--- config.mk ---
export PLATFORM = ihp-sg13g2
export DESIGN_NAME = mac_seq_ctrl
export DESIGN_NICKNAME = d
export VERILOG_FILES = /design/src/rtl/mac_pkg.sv /design/src/rtl/mac_addr_gen.sv /design/src/rtl/mac_seq_ctrl.sv
export SDC_FILE = /design/constraint.sdc
export NUM_CORES = 1
export LEC_CHECK = 0
export BUFFER_PORTS_ARGS = -buffer_cell sg13g2_buf_2
export CORE_MARGIN = 25
export CORE_UTILIZATION = 53
export CTS_BUF_LIST = sg13g2_buf_16
export CTS_CLUSTER_DIAMETER = 40
export DETAILED_ROUTE_END_ITERATION = 8
export PLACE_DENSITY = 0.87
export RECOVER_POWER = 50
export SYNTH_ARGS = -nofsm -noshare
export SYNTH_HDL_FRONTEND = slang
export SYNTH_HIERARCHICAL = 1
export SYNTH_SLANG_ARGS = --single-unit
--- constraint.sdc ---
create_clock -name clk -period 3.17 [get_ports clk]
set_input_delay 0 -clock clk [delete_from_list [all_inputs] [get_ports clk]]
set_output_delay 0 -clock clk [all_outputs]
set_load 0.1 [all_outputs]
--- src/rtl/mac_pkg.sv ---
// Shared definitions for the MAC job sequencer.
// Holds the sequencer state encoding and the lane and accumulator geometry
// of the 4-lane signed 8-bit MAC array.
package mac_pkg;

  localparam int LANES      = 4;
  localparam int OP_W       = 8;
  localparam int ACC_W      = 32;
  localparam int LANE_BUS_W = LANES * OP_W;   // packed operand word {l3,l2,l1,l0}
  localparam int ACC_BUS_W  = LANES * ACC_W;  // packed accumulators {o3,o2,o1,o0}

  typedef enum logic [2:0] {
    S_IDLE,
    S_CLEAR,
    S_FETCH,
    S_DRAIN1,
    S_DRAIN2,
    S_RESULT
  } state_t;

endpackage

--- src/rtl/mac_addr_gen.sv ---
// Operand address generator for one dot-product job.
// On load it latches the job length and both buffer base addresses and zeroes
// the beat counter. On each step both addresses and the beat counter advance
// by one. Addresses wrap modulo 2^ADDR_W.
// Ports:
//   clk, rst_n        clock, synchronous active-low reset
//   load              latch len_in / a_base / b_base, restart beat count
//   step              advance to the next beat
//   len_in            beats in the job
//   a_base, b_base    buffer start addresses
//   a_addr, b_addr    current read addresses
//   job_len           latched job length
//   last              current beat is the final one (beat == job_len-1)
module mac_addr_gen
  import mac_pkg::*;
#(
  parameter int LEN_W  = 12,
  parameter int ADDR_W = 10
) (
  input  logic              clk,
  input  logic              rst_n,
  input  logic              load,
  input  logic              step,
  input  logic [LEN_W-1:0]  len_in,
  input  logic [ADDR_W-1:0] a_base,
  input  logic [ADDR_W-1:0] b_base,
  output logic [ADDR_W-1:0] a_addr,
  output logic [ADDR_W-1:0] b_addr,
  output logic [LEN_W-1:0]  job_len,
  output logic              last
);

  logic [LEN_W-1:0] beat_cnt;

  // NOTE: reset is synchronous (sampled on clk only); every register in this
  // block is updated with <= so all flops see the same pre-edge values.
  always_ff @(posedge clk) begin
    if (!rst_n) begin
      a_addr   <= '0;
      b_addr   <= '0;
      beat_cnt <= '0;
      job_len  <= '0;
    end else if (load) begin
      a_addr   <= a_base;
      b_addr   <= b_base;
      beat_cnt <= '0;
      job_len  <= len_in;
    end else if (step) begin
      a_addr   <= a_addr + ADDR_W'(1);
      b_addr   <= b_addr + ADDR_W'(1);
      beat_cnt <= beat_cnt + LEN_W'(1);
    end
  end

  // Only consulted while fetching, which never happens for a zero-length job,
  // so the wrap of job_len-1 at zero is harmless.
  assign last = (beat_cnt == (job_len - LEN_W'(1)));

endmodule

--- src/rtl/mac_seq_ctrl.sv ---
// Job sequencer for the 4-lane signed 8-bit MAC array.
// Accepts a dot-product command, clears the array accumulators for one cycle,
// streams len operand beats from the A/B buffers (one per cycle), waits two
// drain cycles for the array to settle, then captures the accumulators and
// offers them on a valid/ready result port.
// Timeline for a command accepted in cycle T:
//   T+1            CLEAR  (mac_clr_n low)
//   T+2..T+1+len   FETCH  (rd_en high)
//   T+3..T+2+len   mac_start high (read data arrives one cycle after rd_en)
//   T+2+len        DRAIN1
//   T+3+len        DRAIN2 (mac_o captured at the end of this cycle)
//   T+4+len        RESULT (res_valid high until res_ready)
// Ports:
//   clk, rst_n                          clock, synchronous active-low reset
//   cmd_valid/cmd_ready                 command handshake (ready only in IDLE)
//   cmd_len, cmd_a_base, cmd_b_base     job length and operand base addresses
//   a_rd_en/a_rd_addr/a_rd_data         A operand buffer (1-cycle read)
//   b_rd_en/b_rd_addr/b_rd_data         B operand buffer (1-cycle read)
//   mac_clr_n                           MAC array reset (low in CLEAR or reset)
//   mac_start, mac_a, mac_b             accumulate strobe and packed operands
//   mac_done, mac_o                     array done flag and accumulators
//   res_valid/res_ready                 result handshake
//   res_data, res_err                   captured accumulators, done-count error
//   busy                                sequencer not idle
module mac_seq_ctrl
  import mac_pkg::*;
#(
  parameter int LEN_W  = 12,
  parameter int ADDR_W = 10
) (
  input  logic                  clk,
  input  logic                  rst_n,
  input  logic                  cmd_valid,
  output logic                  cmd_ready,
  input  logic [LEN_W-1:0]      cmd_len,
  input  logic [ADDR_W-1:0]     cmd_a_base,
  input  logic [ADDR_W-1:0]     cmd_b_base,
  output logic                  a_rd_en,
  output logic [ADDR_W-1:0]     a_rd_addr,
  input  logic [LANE_BUS_W-1:0] a_rd_data,
  output logic                  b_rd_en,
  output logic [ADDR_W-1:0]     b_rd_addr,
  input  logic [LANE_BUS_W-1:0] b_rd_data,
  output logic                  mac_clr_n,
  output logic                  mac_start,
  output logic [LANE_BUS_W-1:0] mac_a,
  output logic [LANE_BUS_W-1:0] mac_b,
  input  logic                  mac_done,
  input  logic [ACC_BUS_W-1:0]  mac_o,
  output logic                  res_valid,
  input  logic                  res_ready,
  output logic [ACC_BUS_W-1:0]  res_data,
  output logic                  res_err,
  output logic                  busy
);

  state_t           state_q, state_d;
  logic             accept;
  logic             last_beat;
  logic [LEN_W-1:0] job_len;
  logic             rd_en_q;
  logic [LEN_W:0]   done_cnt, done_cnt_nxt;

  assign accept = (state_q == S_IDLE) && cmd_valid;

  mac_addr_gen #(
    .LEN_W (LEN_W),
    .ADDR_W(ADDR_W)
  ) u_addr_gen (
    .clk    (clk),
    .rst_n  (rst_n),
    .load   (accept),
    .step   (state_q == S_FETCH),
    .len_in (cmd_len),
    .a_base (cmd_a_base),
    .b_base (cmd_b_base),
    .a_addr (a_rd_addr),
    .b_addr (b_rd_addr),
    .job_len(job_len),
    .last   (last_beat)
  );

  // ---------------------------------------------------------------- FSM
  always_ff @(posedge clk) begin
    if (!rst_n) state_q <= S_IDLE;
    else        state_q <= state_d;
  end

  // NOTE: state_d gets a default before the case so every path assigns it;
  // a missing assignment in combinational logic would infer a latch.
  always_comb begin
    state_d = state_q;
    unique case (state_q)
      S_IDLE:   if (cmd_valid) state_d = S_CLEAR;
      S_CLEAR:  state_d = (job_len == '0) ? S_DRAIN1 : S_FETCH;
      S_FETCH:  if (last_beat) state_d = S_DRAIN1;
      S_DRAIN1: state_d = S_DRAIN2;
      S_DRAIN2: state_d = S_RESULT;
      S_RESULT: if (res_ready) state_d = S_IDLE;
      default:  state_d = S_IDLE;
    endcase
  end

  assign cmd_ready = rst_n && (state_q == S_IDLE);
  assign mac_clr_n = rst_n && (state_q != S_CLEAR);

  // ------------------------------------------------ operand streaming
  // rd_en is registered from state_d so it is high exactly in FETCH cycles;
  // mac_start trails it by one cycle to line up with the buffer read data.
  always_ff @(posedge clk) begin
    if (!rst_n) begin
      rd_en_q   <= 1'b0;
      mac_start <= 1'b0;
      busy      <= 1'b0;
    end else begin
      rd_en_q   <= (state_d == S_FETCH);
      mac_start <= rd_en_q;
      busy      <= (state_d != S_IDLE);
    end
  end

  assign a_rd_en = rd_en_q;
  assign b_rd_en = rd_en_q;
  assign mac_a   = a_rd_data;
  assign mac_b   = b_rd_data;

  // ------------------------------------------------ done pulse counter
  // Counts cycles with mac_done high since CLEAR, saturating at all ones so a
  // runaway array cannot wrap back to a matching count.
  always_comb begin
    done_cnt_nxt = done_cnt;
    if (mac_done && !(&done_cnt)) done_cnt_nxt = done_cnt + (LEN_W+1)'(1);
  end

  always_ff @(posedge clk) begin
    if (!rst_n)                  done_cnt <= '0;
    else if (state_q == S_CLEAR) done_cnt <= '0;
    else                         done_cnt <= done_cnt_nxt;
  end

  // ------------------------------------------------ result capture
  // The final beat's done pulse lands in DRAIN2, so the error compare uses
  // the count including the current cycle.
  // NOTE: res_data is a plain register, not a memory, so it is reset along
  // with the control flops and never exposes stale data after reset.
  always_ff @(posedge clk) begin
    if (!rst_n) begin
      res_valid <= 1'b0;
      res_data  <= '0;
      res_err   <= 1'b0;
    end else if (state_q == S_DRAIN2) begin
      res_valid <= 1'b1;
      res_data  <= mac_o;
      res_err   <= (done_cnt_nxt != {1'b0, job_len});
    end else if (res_valid && res_ready) begin
      res_valid <= 1'b0;
    end
  end

endmodule

### Word-level counts from Yosys, hierarchy flattened

Cells that the tools add are included.

| storage, ports and cells | value |
|---|---|
| flip-flop bits (word level) | 193 |
| latch bits | 0 |
| bits in writable memories | 0 |
| memory bits (read-only) | 0 |
| input bits | 229 |
| output and inout port bits | 220 |
| logic and storage cells | 53 |
| memories kept | 0 |

| cells by class | value |
|---|---|
| add/sub/neg operators | 5 |
| multiply operators | 0 |
| divide/modulo/power cells | 0 |
| magnitude comparators | 0 |
| eq/ne operators | 9 |
| shifts and indexed selects | 0 |
| multiplexer cells | 12 |
| bitwise logic cells | 1 |
| reduce and logical (&&, ||, !) cells | 14 |

Operator list:

| operator | count |
|---|---|
| 2-to-1 mux 10 bit | 4 |
| adder 10 x 1 -> 10 bit, second input constant | 2 |
| one-hot mux 3 bit (6 select lines) | 1 |
| adder 13 x 1 -> 13 bit, second input constant | 1 |
| 2-to-1 mux 13 bit | 1 |
| != test 13 x 12 -> 1 bit | 1 |
| AND reduction 13 bit | 1 |
| adder 12 x 1 -> 12 bit, second input constant | 1 |
| == test 12 bit | 1 |
| logical NOT 12 bit | 1 |
| subtractor 12 x 1 -> 12 bit, second input constant | 1 |
| == test 3 x 2 -> 1 bit, second input constant | 3 |
| 2-to-1 mux 3 bit | 3 |
| == test 3 bit, second input constant | 2 |
| logical AND 1 bit | 5 |
| nonzero test 2 bit | 2 |
| OR reduction 2 bit | 2 |
| == test 3 x 1 -> 1 bit, second input constant | 1 |
| logical NOT 3 bit | 1 |
| 2-to-1 mux 1 bit | 3 |
| != test 3 x 1 -> 1 bit, second input constant | 1 |
| nonzero test 3 bit | 1 |
| logical NOT 1 bit | 1 |
| NOT 1 bit | 1 |

### Depth between registers and ports, before layout

Gate-level depths: netlist (run 1).

| logic depth | value |
|---|---|
| depth in word-level cells | 5 |
| mapped depth | 9 |
| gate-level depth less buffers | 9 |

### By module

The synthesis (run 1) kept the hierarchy.

By module, submodules not included:

| module | times used | cells an instance | area an instance (um^2) | sequential area each (um^2) |
|---|---|---|---|---|
| mac_seq_ctrl | 1 | 815 | 13070.8 | 7299.3 |
| mac_addr_gen | 1 | 271 | 4526.9 | 2155.5 |

### Worst setup path before layout (run 1)

OpenSTA, ideal clock, no wires.

| timing path | value |
|---|---|
| path kind | flip-flop to flip-flop |
| start point | register done_cnt[4] |
| end point | register res_err |
| library setup time | 0.128 ns |
| arrival | 1.313 ns |
| slack | 1.729 ns |
| stages on the path, launching flop included | 10 |
| buffers on the path | 2 |
| clock period less this slack | 1.441 ns |
| cells stage by stage | dfrbpq_1 > buf_8 > nand4_1 > buf_4 > nor4_1 > mux2_1 > xor2_1 > nor4_1 > and4_1 > a21oi_2 |

| between the ends | value |
|---|---|
| word-level cells in the longest chain between the ends | 5 |
| elaborated cells on any way between the ends | 6 |
| classes of those cells | 1 x add/sub; 1 x eq/ne; 1 x mux; 3 x reduce/logical |

RTL lines:

| item | RTL line | RTL |
|---|---|---|
| from (decl) | mac_seq_ctrl.sv:62 | `logic [LEN_W:0] done_cnt, done_cnt_nxt;` |
| from (signal assigned) | mac_seq_ctrl.sv:138 | `else done_cnt <= done_cnt_nxt;` |
| branches (longest 3 deep; another with adder 13 x 1 -> 13 bit) | -- |  |
| 2-to-1 mux 13 bit * | mac_seq_ctrl.sv:132 | `if (mac_done && !(&done_cnt)) done_cnt_nxt = done_cnt + (LEN_W+1)'(1);` |
| != test 13 x 12 -> 1 bit * | mac_seq_ctrl.sv:154 | `res_err <= (done_cnt_nxt != {1'b0, job_len});` |
| to (signal assigned) | mac_seq_ctrl.sv:154 |  |
| to (decl) | mac_seq_ctrl.sv:53 | `output logic res_err,` |

Every way passes the cells marked *.
A chain may end at the register's enable or synchronous reset.

### Final worst setup path (run 1)

| timing path | value |
|---|---|
| start point | register state_q[2] |
| end point | register res_data[17] |

| between the ends | value |
|---|---|
| word-level cells in the longest chain between the ends | 1 |

RTL lines:

| item | RTL line | RTL |
|---|---|---|
| from (decl) | mac_seq_ctrl.sv:57 | `state_t state_q, state_d;` |
| from (signal assigned) | mac_seq_ctrl.sv:86 | `else state_q <= state_d;` |
| == test 3 bit | mac_seq_ctrl.sv:151 | `end else if (state_q == S_DRAIN2) begin` |
| to (signal assigned) | mac_seq_ctrl.sv:153 | `res_data <= mac_o;` |
| to (decl) | mac_seq_ctrl.sv:52 | `output logic [ACC_BUS_W-1:0] res_data,` |

Every way passes these cells.

==> impl_results.md, run 1 <==
- Status: finished with violations
- Violated checks: max-fanout violations
- Post-DP HPWL: 36200 um
- Sum Neg Setup Slack: 0 ns
- Distinct cell type count of the synthesized netlist: 34
- Yosys top cell area share: 53.7%
- Nets: 1994
- Critical Path AT: 2.29 ns
- Drt drc: 0
- Maximum clock rate: 0.461 GHz
- Clock Sinks: 193
- Combined area of the multi-input logic cells: 0.00698 sq mm
- Dominant cells by area after synthesis: sg13g2_dfrbpq_1 (54%), sg13g2_a21oi_1 (7.5%), sg13g2_nand2b_1 (6.8%)
- Number of fill cells in the layout: 1094
- Most used DFF post-synth: sg13g2_dfrbpq_1
- Remaining global-route overflow: 0
- Deepest level of the CTS H-tree: 5
- Transition time of the tightest slew-check pin: 0.580 ns
- Headroom to the max-slew limit: 76.9%
- Final Instance Area: 0.0262 sq mm
- Max-cap violation count: 0
- Ant. Diodes: 0
- Cell accounting for the most synthesized area: sg13g2_dfrbpq_1
- Final estimated routing congestion in global placement: 0.640
- Sequential cell area: 0.00945 sq mm
- Maximum resistive drop on vdd: 7.57 mV
- Overall routing resource usage: 14.7%
- Starting utilization of the core area: 54.6%
- Crit-path max cell delay: 0.49 ns
- # Taps: 0
- Resize count post-CTS: 0
- Critical path class: reg -> reg
- DRC violation total after the first TritonRoute iteration: 1042
- Proportion of layout cells with a drive suffix above 1: 13.7%
- Total clock buffers created by CTS: 49
- Final setup violation count: 0
- Power Density: 290 mW/mm^2
- Synthesis-to-finish area growth: 48.6%
- Routed WL: 61400 um
- Wire length of the first global-routing pass: 88800 um
- Kind of launch point of the worst setup path: flop
- Row Count: 47
- Time the worst path needs with I/O delays and setup: 2.17 ns
- I/O pins: 449
- Die W: 232 um
- Synth warn: 4
- Number of synthesized register bits: 193
- Skew-Pair Late Insertion Delay: 0.29 ns
- Cell type of the slowest stage on the worst timing path: sg13g2_nor3_1
- Leading post-synthesis cells by instance count: sg13g2_dfrbpq_1 (193), sg13g2_nand2_1 (160), sg13g2_a21oi_1 (145), sg13g2_nand2b_1 (131), sg13g2_buf_1 (125)
- Maximum net fanout on the critical path: 8
- Core region area: 0.0322 sq mm
- Clock Path Buffers: 3
- Critical Path, Cell by Cell: inv_1 > nor3_1 > buf_2 > buf_1 > buf_2 > buf_1 > nand2_1 > a21oi_1
- Antenna violations before repair: 0
- Port-buffer cells: 320
- Mean instance size in the synthesized netlist: 16.2 sq um
- Area after detailed placement: 0.0215 sq mm
- Number of failing hold endpoints at the final stage: 0
- Most common cell in the synthesized netlist: sg13g2_dfrbpq_1
- Required arrival time at the worst endpoint: 3.29 ns
- Post-DR vias/cell: 6.24
- Category of the worst setup path capture point: flop
- CTS clk-pin slew, worst paths: 0.02 ns
- TritonCTS clock tree: done
- Class of the most critical hold timing path: in -> out
- Via total after detailed routing: 11003
- Cell Area, Synth: 0.0176 sq mm
- Max-fanout violation count: 1
- Via count of the first global-routing pass: 10543
- Average wire per standard cell: 34.8 um
- Final period util: 68.4%
- Leakage power figure: 631 nW
- Pin count of the biggest net entering global routing: 17
- Sequential-to-total area share from yosys stat: 53.7%
- Post-CTS Setup Bufs: 0
- Clk Tree Root Cell: sg13g2_buf_16
- Number of instances in the synthesized netlist: 1086
- Floorplan die height: 232 um
- Reg-to-reg slack, setup: 1.00 ns
- DIE AREA: 0.0539 sq mm
- Unrepaired setup endpoints after global routing: false
- Worst setup skew after layout: 0.0131 ns
- DRT antenna net count: 0
- Detailed-routing iteration count for the pre-antenna-repair pass: 5
- Count of pins over their slew limit: 0
-- critical path, delay by kind of cell (launching register included) --
| kind | cells | cell delay (ns) |
|---|---|---|
| flops | 1 | 0.24 |
| buf+inv | 5 | 0.96 |
| simple gates | 2 | 0.62 |
| compound gates | 1 | 0.18 |
-- power by group --
part           total [mW]  internal (mW)  switching (mW)
clock network        3.20           2.24           0.955
logic               0.899          0.341           0.558
registers            3.49           3.42          0.0619
total                7.58           6.01            1.58
-- cells in the final DEF (no fill, tap or decap), drive strengths merged, types with 17 or more instances in the layout --
master / netlist / final
nand2b: 131 / 131
tiehi: 2 / 193
xor2: 27 / 27
inv: 22 / 23
dlygate4sd3: 0 / 165
dfrbpq: 193 / 193
a21oi: 146 / 146
buf: 133 / 454
o21ai: 37 / 37
nor2: 47 / 47
and2: 37 / 37
nor3: 22 / 22
mux2: 17 / 17
nand2: 160 / 160
xnor2: 30 / 30
-- routing by layer --
metal   GRT usage, %  routed length, um  part of all wire [%]  vias up
Metal3          20.8              24800                    40      836
Metal5         0.243                343                  0.56        -
Metal1             -                  -                     -     4839
Metal4          2.45               6430                    10       25
Metal2          37.4              29800                    49     5303
-- cells by family after synthesis --
| group | share of synthesized area, % |
|---|---|
| multiplexers | 1.76 |
| flip-flops | 53.7 |
| buffers and inverters | 6.53 |
| AND/OR/NAND/NOR | 23.0 |
| other | 0.0825 |
| XOR/XNOR | 4.70 |
| AO/OA/AOI/OAI | 10.2 |
-- repair_timing --
item,CTS,global route
endpoints found under the setup margin,0,0
hold endpoints to repair,162,0
hold buffers,165,0
-- cell type report --
| cell class | instances | share of cell area, % |
|---|---|---|
| sequential | 193 | 36.2 |
| multi-input combinational | 736 | 26.7 |
| timing repair buffer | 570 | 22.8 |
| clock buffer | 49 | 8.50 |
| tie | 193 | 5.36 |
| inverter | 22 | 0.458 |
| clock inverter | 1 | 0.0208 |
-- final timing paths --
| path | start | cells past startpoint | end |
|---|---|---|---|
| worst max-delay path | state_q[2] | 8 | res_data[17] |
| worst min-delay path | b_rd_data[6] | 0 | mac_b[6] |
| worst max register to register | state_q[2] | 8 | res_data[17] |
| worst min register to register | res_valid | 2 | res_valid |
-- registers in the layout, indices dropped and copies added, names as in the netlist --
name	flops
done_cnt	13
res_err	1
a_rd_en	1
res_data	128
mac_start	1
u_addr_gen/beat_cnt	12
u_addr_gen/a_addr	10
res_valid	1
state_q	3
busy	1
u_addr_gen/job_len	12
u_addr_gen/b_addr	10
-- through the flow --
stage	hold WS, ns	worst slack, ns	power, mW	utilization, %	instances
after global routing	0.000633	0.880	7.74	81.1	1764
final	0.0000784	1.00	7.58	81.1	1764
after floorplan	0.106	1.73	4.18	-	1277
after global placement	0.000398	1.41	4.22	66.6	1549
after detailed placement	0.000398	1.31	4.23	66.6	1549
after CTS	0.000398	1.27	7.49	81.9	1764
Note: power is estimated with default switching activity, not from simulation.
==> run 2, diff against run 1 <==
--- a/config.mk
+++ b/config.mk
@@ -7,11 +7,11 @@
 export LEC_CHECK = 0
 export BUFFER_PORTS_ARGS = -buffer_cell sg13g2_buf_2
 export CORE_MARGIN = 25
-export CORE_UTILIZATION = 53
+export CORE_UTILIZATION = 50
 export CTS_BUF_LIST = sg13g2_buf_16
 export CTS_CLUSTER_DIAMETER = 40
 export DETAILED_ROUTE_END_ITERATION = 8
-export PLACE_DENSITY = 0.87
+export PLACE_DENSITY = 0.83
 export RECOVER_POWER = 50
 export SYNTH_ARGS = -nofsm -noshare
 export SYNTH_HDL_FRONTEND = slang
==> constraint.sdc (replaced) <==
create_clock -name clk -period 2.15 [get_ports clk]
set_input_delay 0 -clock clk [delete_from_list [all_inputs] [get_ports clk]]
set_output_delay 0 -clock clk [all_outputs]
set_load 0.1 [all_outputs]
==> run 2 against run 1 <==
Against the previous run:
- highest routed layer unchanged
- largest power group unchanged
- critical path type unchanged
- maximum frequency increased by 14%
- clock power increased by 46%
- routed wire length decreased by 7.4%
- register-to-register slack got worse by 0.75 ns
- total power increased by 47%
- non-clock buffer count increased by 4
- the flow still finishes with violations (max-fanout violations)
- cell count increased by 0.23%
==> impl_results.md, run 2 (synthesis gave the netlist of run 1 again) <==
- DRC violation total after the first TritonRoute iteration: 929 (-11%)
- Maximum clock rate: 0.526 GHz (+14%)
- Count of pins over their slew limit: 0 (unchanged)
- Total clock buffers created by CTS: 49 (unchanged)
- Max-fanout violation count: 1 (unchanged)
- Most frequent standard cell in the layout excluding fill and tap cells: sg13g2_buf_1
- Average wire per standard cell: 32.1 um (-7.7%)
- Post-DP HPWL: 36000 um (-0.38%)
- Critical path class: reg -> reg
- Reg with most FFs: res_data
- Routed WL: 56800 um (-7.4%)
- Category of the worst setup path capture point: flop
- Starting utilization of the core area: 50.9% (-3.7 points)
- Skew-Pair Late Insertion Delay: 0.30 ns (about the same)
- Wire length of the first global-routing pass: 83500 um (-5.9%)
- Sum Neg Setup Slack: 0 ns (unchanged)
- Proportion of layout cells with a drive suffix above 1: 13.3% (-0.31 points)
- Worst setup skew after layout: 0.0147 ns (+0.00154 ns)
- Remaining global-route overflow: 0 (unchanged)
- Worst Setup Slack post-DPL: 0.359 ns (-0.949 ns)
- Violated checks: max-fanout violations
- Resize count post-CTS: 0 (unchanged)
- Post-CTS Setup Bufs: 0 (unchanged)
- Class of the most critical hold timing path: in -> out
- Deepest level of the CTS H-tree: 5 (unchanged)
- DRT antenna net count: 0 (unchanged)
- Final setup violation count: 0 (unchanged)
- Count of placed standard cells in the final layout, fillers left out: 1768 (+0.23%)
- Ant. Diodes: 0 (unchanged)
- CTS clk-pin slew, worst paths: 0.02 ns (about the same)
- Clk Tree Root Cell: sg13g2_buf_16
- Maximum resistive drop on vdd: 10.3 mV (+36%)
- Antenna violations before repair: 0 (unchanged)
- Number of fill cells in the layout: 1343 (+23%)
- Area after detailed placement: 0.0215 sq mm (+0.25%)
- DP Cell Count: 1555 (+0.39%)
- Leakage power figure: 763 nW (+21%)
- Floorplan die height: 238 um (+2.3%)
- Final estimated routing congestion in global placement: 0.625 (-2.3%)
- Final Instance Area: 0.0262 sq mm (about the same)
- Drt drc: 0 (unchanged)
- Unrepaired setup endpoints after global routing: false
- Top library cells by usage in the layout, fill and taps aside: sg13g2_buf_1 (231), sg13g2_dfrbpq_1 (193), sg13g2_tiehi (193)
- Row Count: 49 (+4.3%)
- Status: finished with violations
- Core region area: 0.0346 sq mm (+7.3%)
- Final WS setup: 0.247 ns (-0.754 ns)
- Via total after detailed routing: 10548 (-4.1%)
- Overall routing resource usage: 13.0% (-1.8 points)
- Maximum net fanout on the critical path: 7 (-1)
- Final period util: 88.5% (+20 points)
- Largest register FFs: 128 (unchanged)
- Number of failing hold endpoints at the final stage: 0 (unchanged)
- Transition time of the tightest slew-check pin: 0.483 ns (-0.0969 ns)
- Critical Path AT: 2.06 ns (-0.23 ns)
- DIE AREA: 0.0565 sq mm (+4.7%)
- # Taps: 0 (unchanged)
- Via count of the first global-routing pass: 10384 (-1.5%)
- Kind of launch point of the worst setup path: flop
- Clock Sinks: 193 (unchanged)
- TritonCTS clock tree: done
- Nets: 1998 (+0.20%)
- Power consumption: 11.1 mW (+47%)
- Synthesis-to-finish area growth: 48.7% (about the same)
- Power Density: 425 mW/mm^2 (+47%)
- Max-cap violation count: 0 (unchanged)
- Port-buffer cells: 320 (unchanged)
- Detailed-routing iteration count for the pre-antenna-repair pass: 7 (+2)
- Pin count of the biggest net entering global routing: 17 (unchanged)
- Clock Path Buffers: 3 (unchanged)
- Post-DR vias/cell: 5.97 (-4.4%)
- Die W: 238 um (+2.3%)
- Headroom to the max-slew limit: 80.7% (+3.9 points)
- I/O pins: 449 (unchanged)
- Time the worst path needs with I/O delays and setup: 1.90 ns (-0.266 ns)
- Required arrival time at the worst endpoint: 2.31 ns (-0.98 ns)
- Biggest regs: res_data x128, done_cnt x13
==> run 2: cell types whose count changed in the layout (fill, tap and decap cells not counted) <==
cell	previous run	this run
sg13g2_buf_8	0	1
sg13g2_buf_1	220	231
sg13g2_dlygate4sd3_1	165	163
sg13g2_buf_2	185	179
==> run 2: where the power goes <==
part           total, mW  switching [mW]  internal (mW)
Clock               4.67            1.37           3.30
Sequential          5.14          0.0931           5.05
Combinational       1.31           0.811          0.500
==> run 2: per-layer routing <==
layer   track usage (%)  share of wire [%]  wire, um
Metal4             1.22                7.6      4310
Metal3             18.5                 40     22700
Metal5                0               0.16        90
Metal2             33.9                 52     29700
==> run 2: through the flow <==
stage | util, % | hold slack, ns
3_3_place_gp | 62.3 | 0.000398
3_5_place_dp | 62.3 | 0.000398
4_1_cts | 76.4 | 0.000398
2_1_floorplan | - | 0.106
6_report | 75.7 | 0.0000733
5_1_grt | 75.7 | 0.000633
==> run 2: final timing paths <==
path / endpoint / startpoint / depth (start not counted) / slack, ns
max: res_err / done_cnt[4] / 7 / 0.25
min: mac_b[2] / b_rd_data[2] / 0 / 0.00007
max reg2reg: res_err / done_cnt[4] / 7 / 0.25
min reg2reg: res_valid / res_valid / 2 / 0.30
==> run 2: worst max-delay path, stage by stage (launching register included) <==
cell	delay, ns
sg13g2_dfrbpq_1	0.26
sg13g2_nand4_1	0.42
sg13g2_nor4_2	0.37
sg13g2_nor2_1	0.16
sg13g2_and2_1	0.11
sg13g2_nor4_1	0.18
sg13g2_and4_1	0.21
sg13g2_a21oi_2	0.06
==> run 2: layout make-up <==
type	count	area, sq um	area share, %
Clock inverter	1	5.44	0.0208
Timing Repair Buffer	574	5990	22.9
Tie cell	193	1400	5.35
Multi-Input combinational cell	736	6980	26.7
Sequential cell	193	9450	36.1
Clock buffer	49	2220	8.49
Inverter	22	120	0.458
==> run 2: what timing repair did <==
item,4_1_cts,5_1_grt
hold buffers,163,0
endpoints found under the hold margin,163,0
endpoints found under the setup margin,0,0
==> run 3, diff against run 2 <==
--- a/config.mk
+++ b/config.mk
@@ -6,7 +6,7 @@
 export NUM_CORES = 1
 export LEC_CHECK = 0
 export BUFFER_PORTS_ARGS = -buffer_cell sg13g2_buf_2
-export CORE_MARGIN = 25
+export CORE_MARGIN = 20
 export CORE_UTILIZATION = 50
 export CTS_BUF_LIST = sg13g2_buf_16
 export CTS_CLUSTER_DIAMETER = 40
==> run 3 against run 2 <==
Against the previous run:
- the flow still finishes with violations (max-fanout violations)
- via count up 0.78%
- non-clock buffer count unchanged
- first-iteration DRC count down 9.4%
- cell area about the same
- total power down 0.13%
- worst hold slack about the same
- sequential share of layout area about the same
- clock skew down 0.0055 ns
==> impl_results.md, run 3 (synthesis gave the netlist of run 1 again) <==
- Antenna violations before repair: 0 (unchanged)
- # Taps: 0 (unchanged)
- Ant. Diodes: 0 (unchanged)
- Sum Neg Setup Slack: 0 ns (unchanged)
- Unrepaired setup endpoints after global routing: false
- Floorplan die height: 228 um (-4.2%)
- Final estimated routing congestion in global placement: 0.587 (-6.1%)
- DRT antenna net count: 0 (unchanged)
- Required arrival time at the worst endpoint: 2.29 ns (-0.02 ns)
- TritonCTS clock tree: done
- Clock Path Buffers: 3 (unchanged)
- Kind of launch point of the worst setup path: flop
- Fraction of Metal3 tracks used by global routing: 20.5% (+2.0 points)
- Category of the worst setup path capture point: flop
- Number of failing hold endpoints at the final stage: 0 (unchanged)
- Largest register FFs: 128 (unchanged)
- Total clock buffers created by CTS: 49 (unchanged)
- Transition time of the tightest slew-check pin: 0.491 ns (+0.00773 ns)
- Headroom to the max-slew limit: 80.4% (-0.31 points)
- Pin count of the biggest net entering global routing: 17 (unchanged)
- Overall routing resource usage: 14.4% (+1.4 points)
- Most frequent standard cell in the layout excluding fill and tap cells: sg13g2_buf_1
- Class of the most critical hold timing path: in -> out
- Clk Tree Root Cell: sg13g2_buf_16
- Power Density: 425 mW/mm^2 (about the same)
- Skew-Pair Late Insertion Delay: 0.29 ns (about the same)
- Leakage power figure: 723 nW (-5.3%)
- Via total after detailed routing: 10630 (+0.78%)
- CTS clk-pin slew, worst paths: 0.02 ns (about the same)
- Post-DP HPWL: 34900 um (-3.2%)
- Final period util: 86.2% (-2.3 points)
- Routed WL: 57400 um (+0.97%)
- Proportion of layout cells with a drive suffix above 1: 13.3% (-0.057 points)
- Final setup violation count: 0 (unchanged)
- Row Count: 48 (-2.0%)
- Metal4 demand-to-capacity share in global routing: 2.66% (+1.4 points)
- Drt drc: 0 (unchanged)
- Deepest level of the CTS H-tree: 5 (unchanged)
- Starting utilization of the core area: 51.8% (+0.93 points)
- Via count of the first global-routing pass: 10185 (-1.9%)
- Wire length of the first global-routing pass: 83000 um (-0.59%)
- Biggest regs: res_data x128, done_cnt x13
- DRC violation total after the first TritonRoute iteration: 842 (-9.4%)
- Metal2 Use GR: 36.4% (+2.4 points)
- Max-fanout violation count: 1 (unchanged)
- Maximum resistive drop on vdd: 5.28 mV (-49%)
- Nets: 1998 (unchanged)
- Detailed-routing iteration count for the pre-antenna-repair pass: 5 (-2)
- Worst setup skew after layout: 0.00915 ns (-0.00551 ns)
- DIE AREA: 0.0518 sq mm (-8.2%)
- Remaining global-route overflow: 0 (unchanged)
- Critical path class: reg -> reg
- Violated checks: max-fanout violations
- Clock Sinks: 193 (unchanged)
- Status: finished with violations
- Port-buffer cells: 320 (unchanged)
- Top library cells by usage in the layout, fill and taps aside: sg13g2_buf_1 (233), sg13g2_dfrbpq_1 (193), sg13g2_tiehi (193)
- Count of pins over their slew limit: 0 (unchanged)
- GRT Max-Usage Layer: Metal2
- Power consumption: 11.1 mW (-0.13%)
- Maximum clock rate: 0.539 GHz (+2.6%)
- Max-cap violation count: 0 (unchanged)
- Post-DR vias/cell: 6.01 (+0.78%)
- Core region area: 0.0340 sq mm (-1.8%)
- Synthesis-to-finish area growth: 48.6% (about the same)
- I/O pins: 449 (unchanged)
- Average wire per standard cell: 32.4 um (+0.97%)
- Die W: 228 um (-4.2%)
- Maximum net fanout on the critical path: 8 (+1)
- Critical Path AT: 2.00 ns (-0.06 ns)
- Time the worst path needs with I/O delays and setup: 1.85 ns (-0.0490 ns)
- Reg with most FFs: res_data
==> run 3: power breakdown <==
group | internal [mW] | total, mW | switching [mW]
combinational | 0.502 | 1.32 | 0.814
sequential | 5.05 | 5.14 | 0.0899
clock | 3.30 | 4.65 | 1.35
total | 8.85 | 11.1 | 2.25
==> run 3: path summary, 6_finish.rpt <==
path	cells past startpoint	to	from	slack (ns)
hold / removal	0	mac_a[21]	a_rd_data[21]	0.00008
hold reg to reg	2	res_data[107]	res_data[107]	0.30
setup reg to reg	8	res_data[71]	state_q[2]	0.30
setup / recovery	8	res_data[71]	state_q[2]	0.30
==> run 3: worst max-delay path, cell delays in order, from the launching register on <==
cell and delay [ns]:
sg13g2_dfrbpq_1 0.24, sg13g2_inv_1 0.11, sg13g2_nor3_1 0.27, sg13g2_buf_4 0.21
sg13g2_buf_1 0.19, sg13g2_buf_1 0.21, sg13g2_buf_1 0.22, sg13g2_nand2_1 0.13
sg13g2_a21oi_1 0.13
==> run 3: repair_timing <==
action / in CTS / in global routing
setup buffers: 0 / 0
gates resized for setup: 0 / 0
hold buffers: 162 / 0
endpoints found under the hold margin: 164 / 0
==> run 3: metrics by stage <==
| step | utilization (%) | area [sq um] | cells | worst slack (ns) | hold slack [ns] |
|---|---|---|---|---|---|
| final | 77.0 | 26100 | 1768 | 0.296 | 0.0000791 |
| after global placement | 63.4 | 21500 | 1556 | 0.407 | 0.000398 |
| after CTS | 77.7 | 26400 | 1768 | 0.332 | 0.000398 |
| after global routing | 77.0 | 26100 | 1768 | 0.149 | 0.000633 |
| after detailed placement | 63.4 | 21500 | 1556 | 0.360 | 0.000398 |
| after floorplan | - | 19000 | 1277 | 0.709 | 0.106 |
==> run 3: routing by layer <==
layer | wire length, um | vias up
Metal2 | 28200 | 5023
Metal4 | 5710 | 29
Metal1 | - | 4861
Metal5 | 201 | -
Metal3 | 23300 | 717
==> run 3: final cells by class <==
| type | count | area, sq um |
|---|---|---|
| Clock inverter | 1 | 5.44 |
| Timing Repair Buffer | 574 | 5970 |
| Tie cell | 193 | 1400 |
| Clock buffer | 49 | 2220 |
| Fill cell | 1313 | 7820 |
| Sequential cell | 193 | 9450 |
| Inverter | 22 | 120 |
| Multi-Input combinational cell | 736 | 6980 |
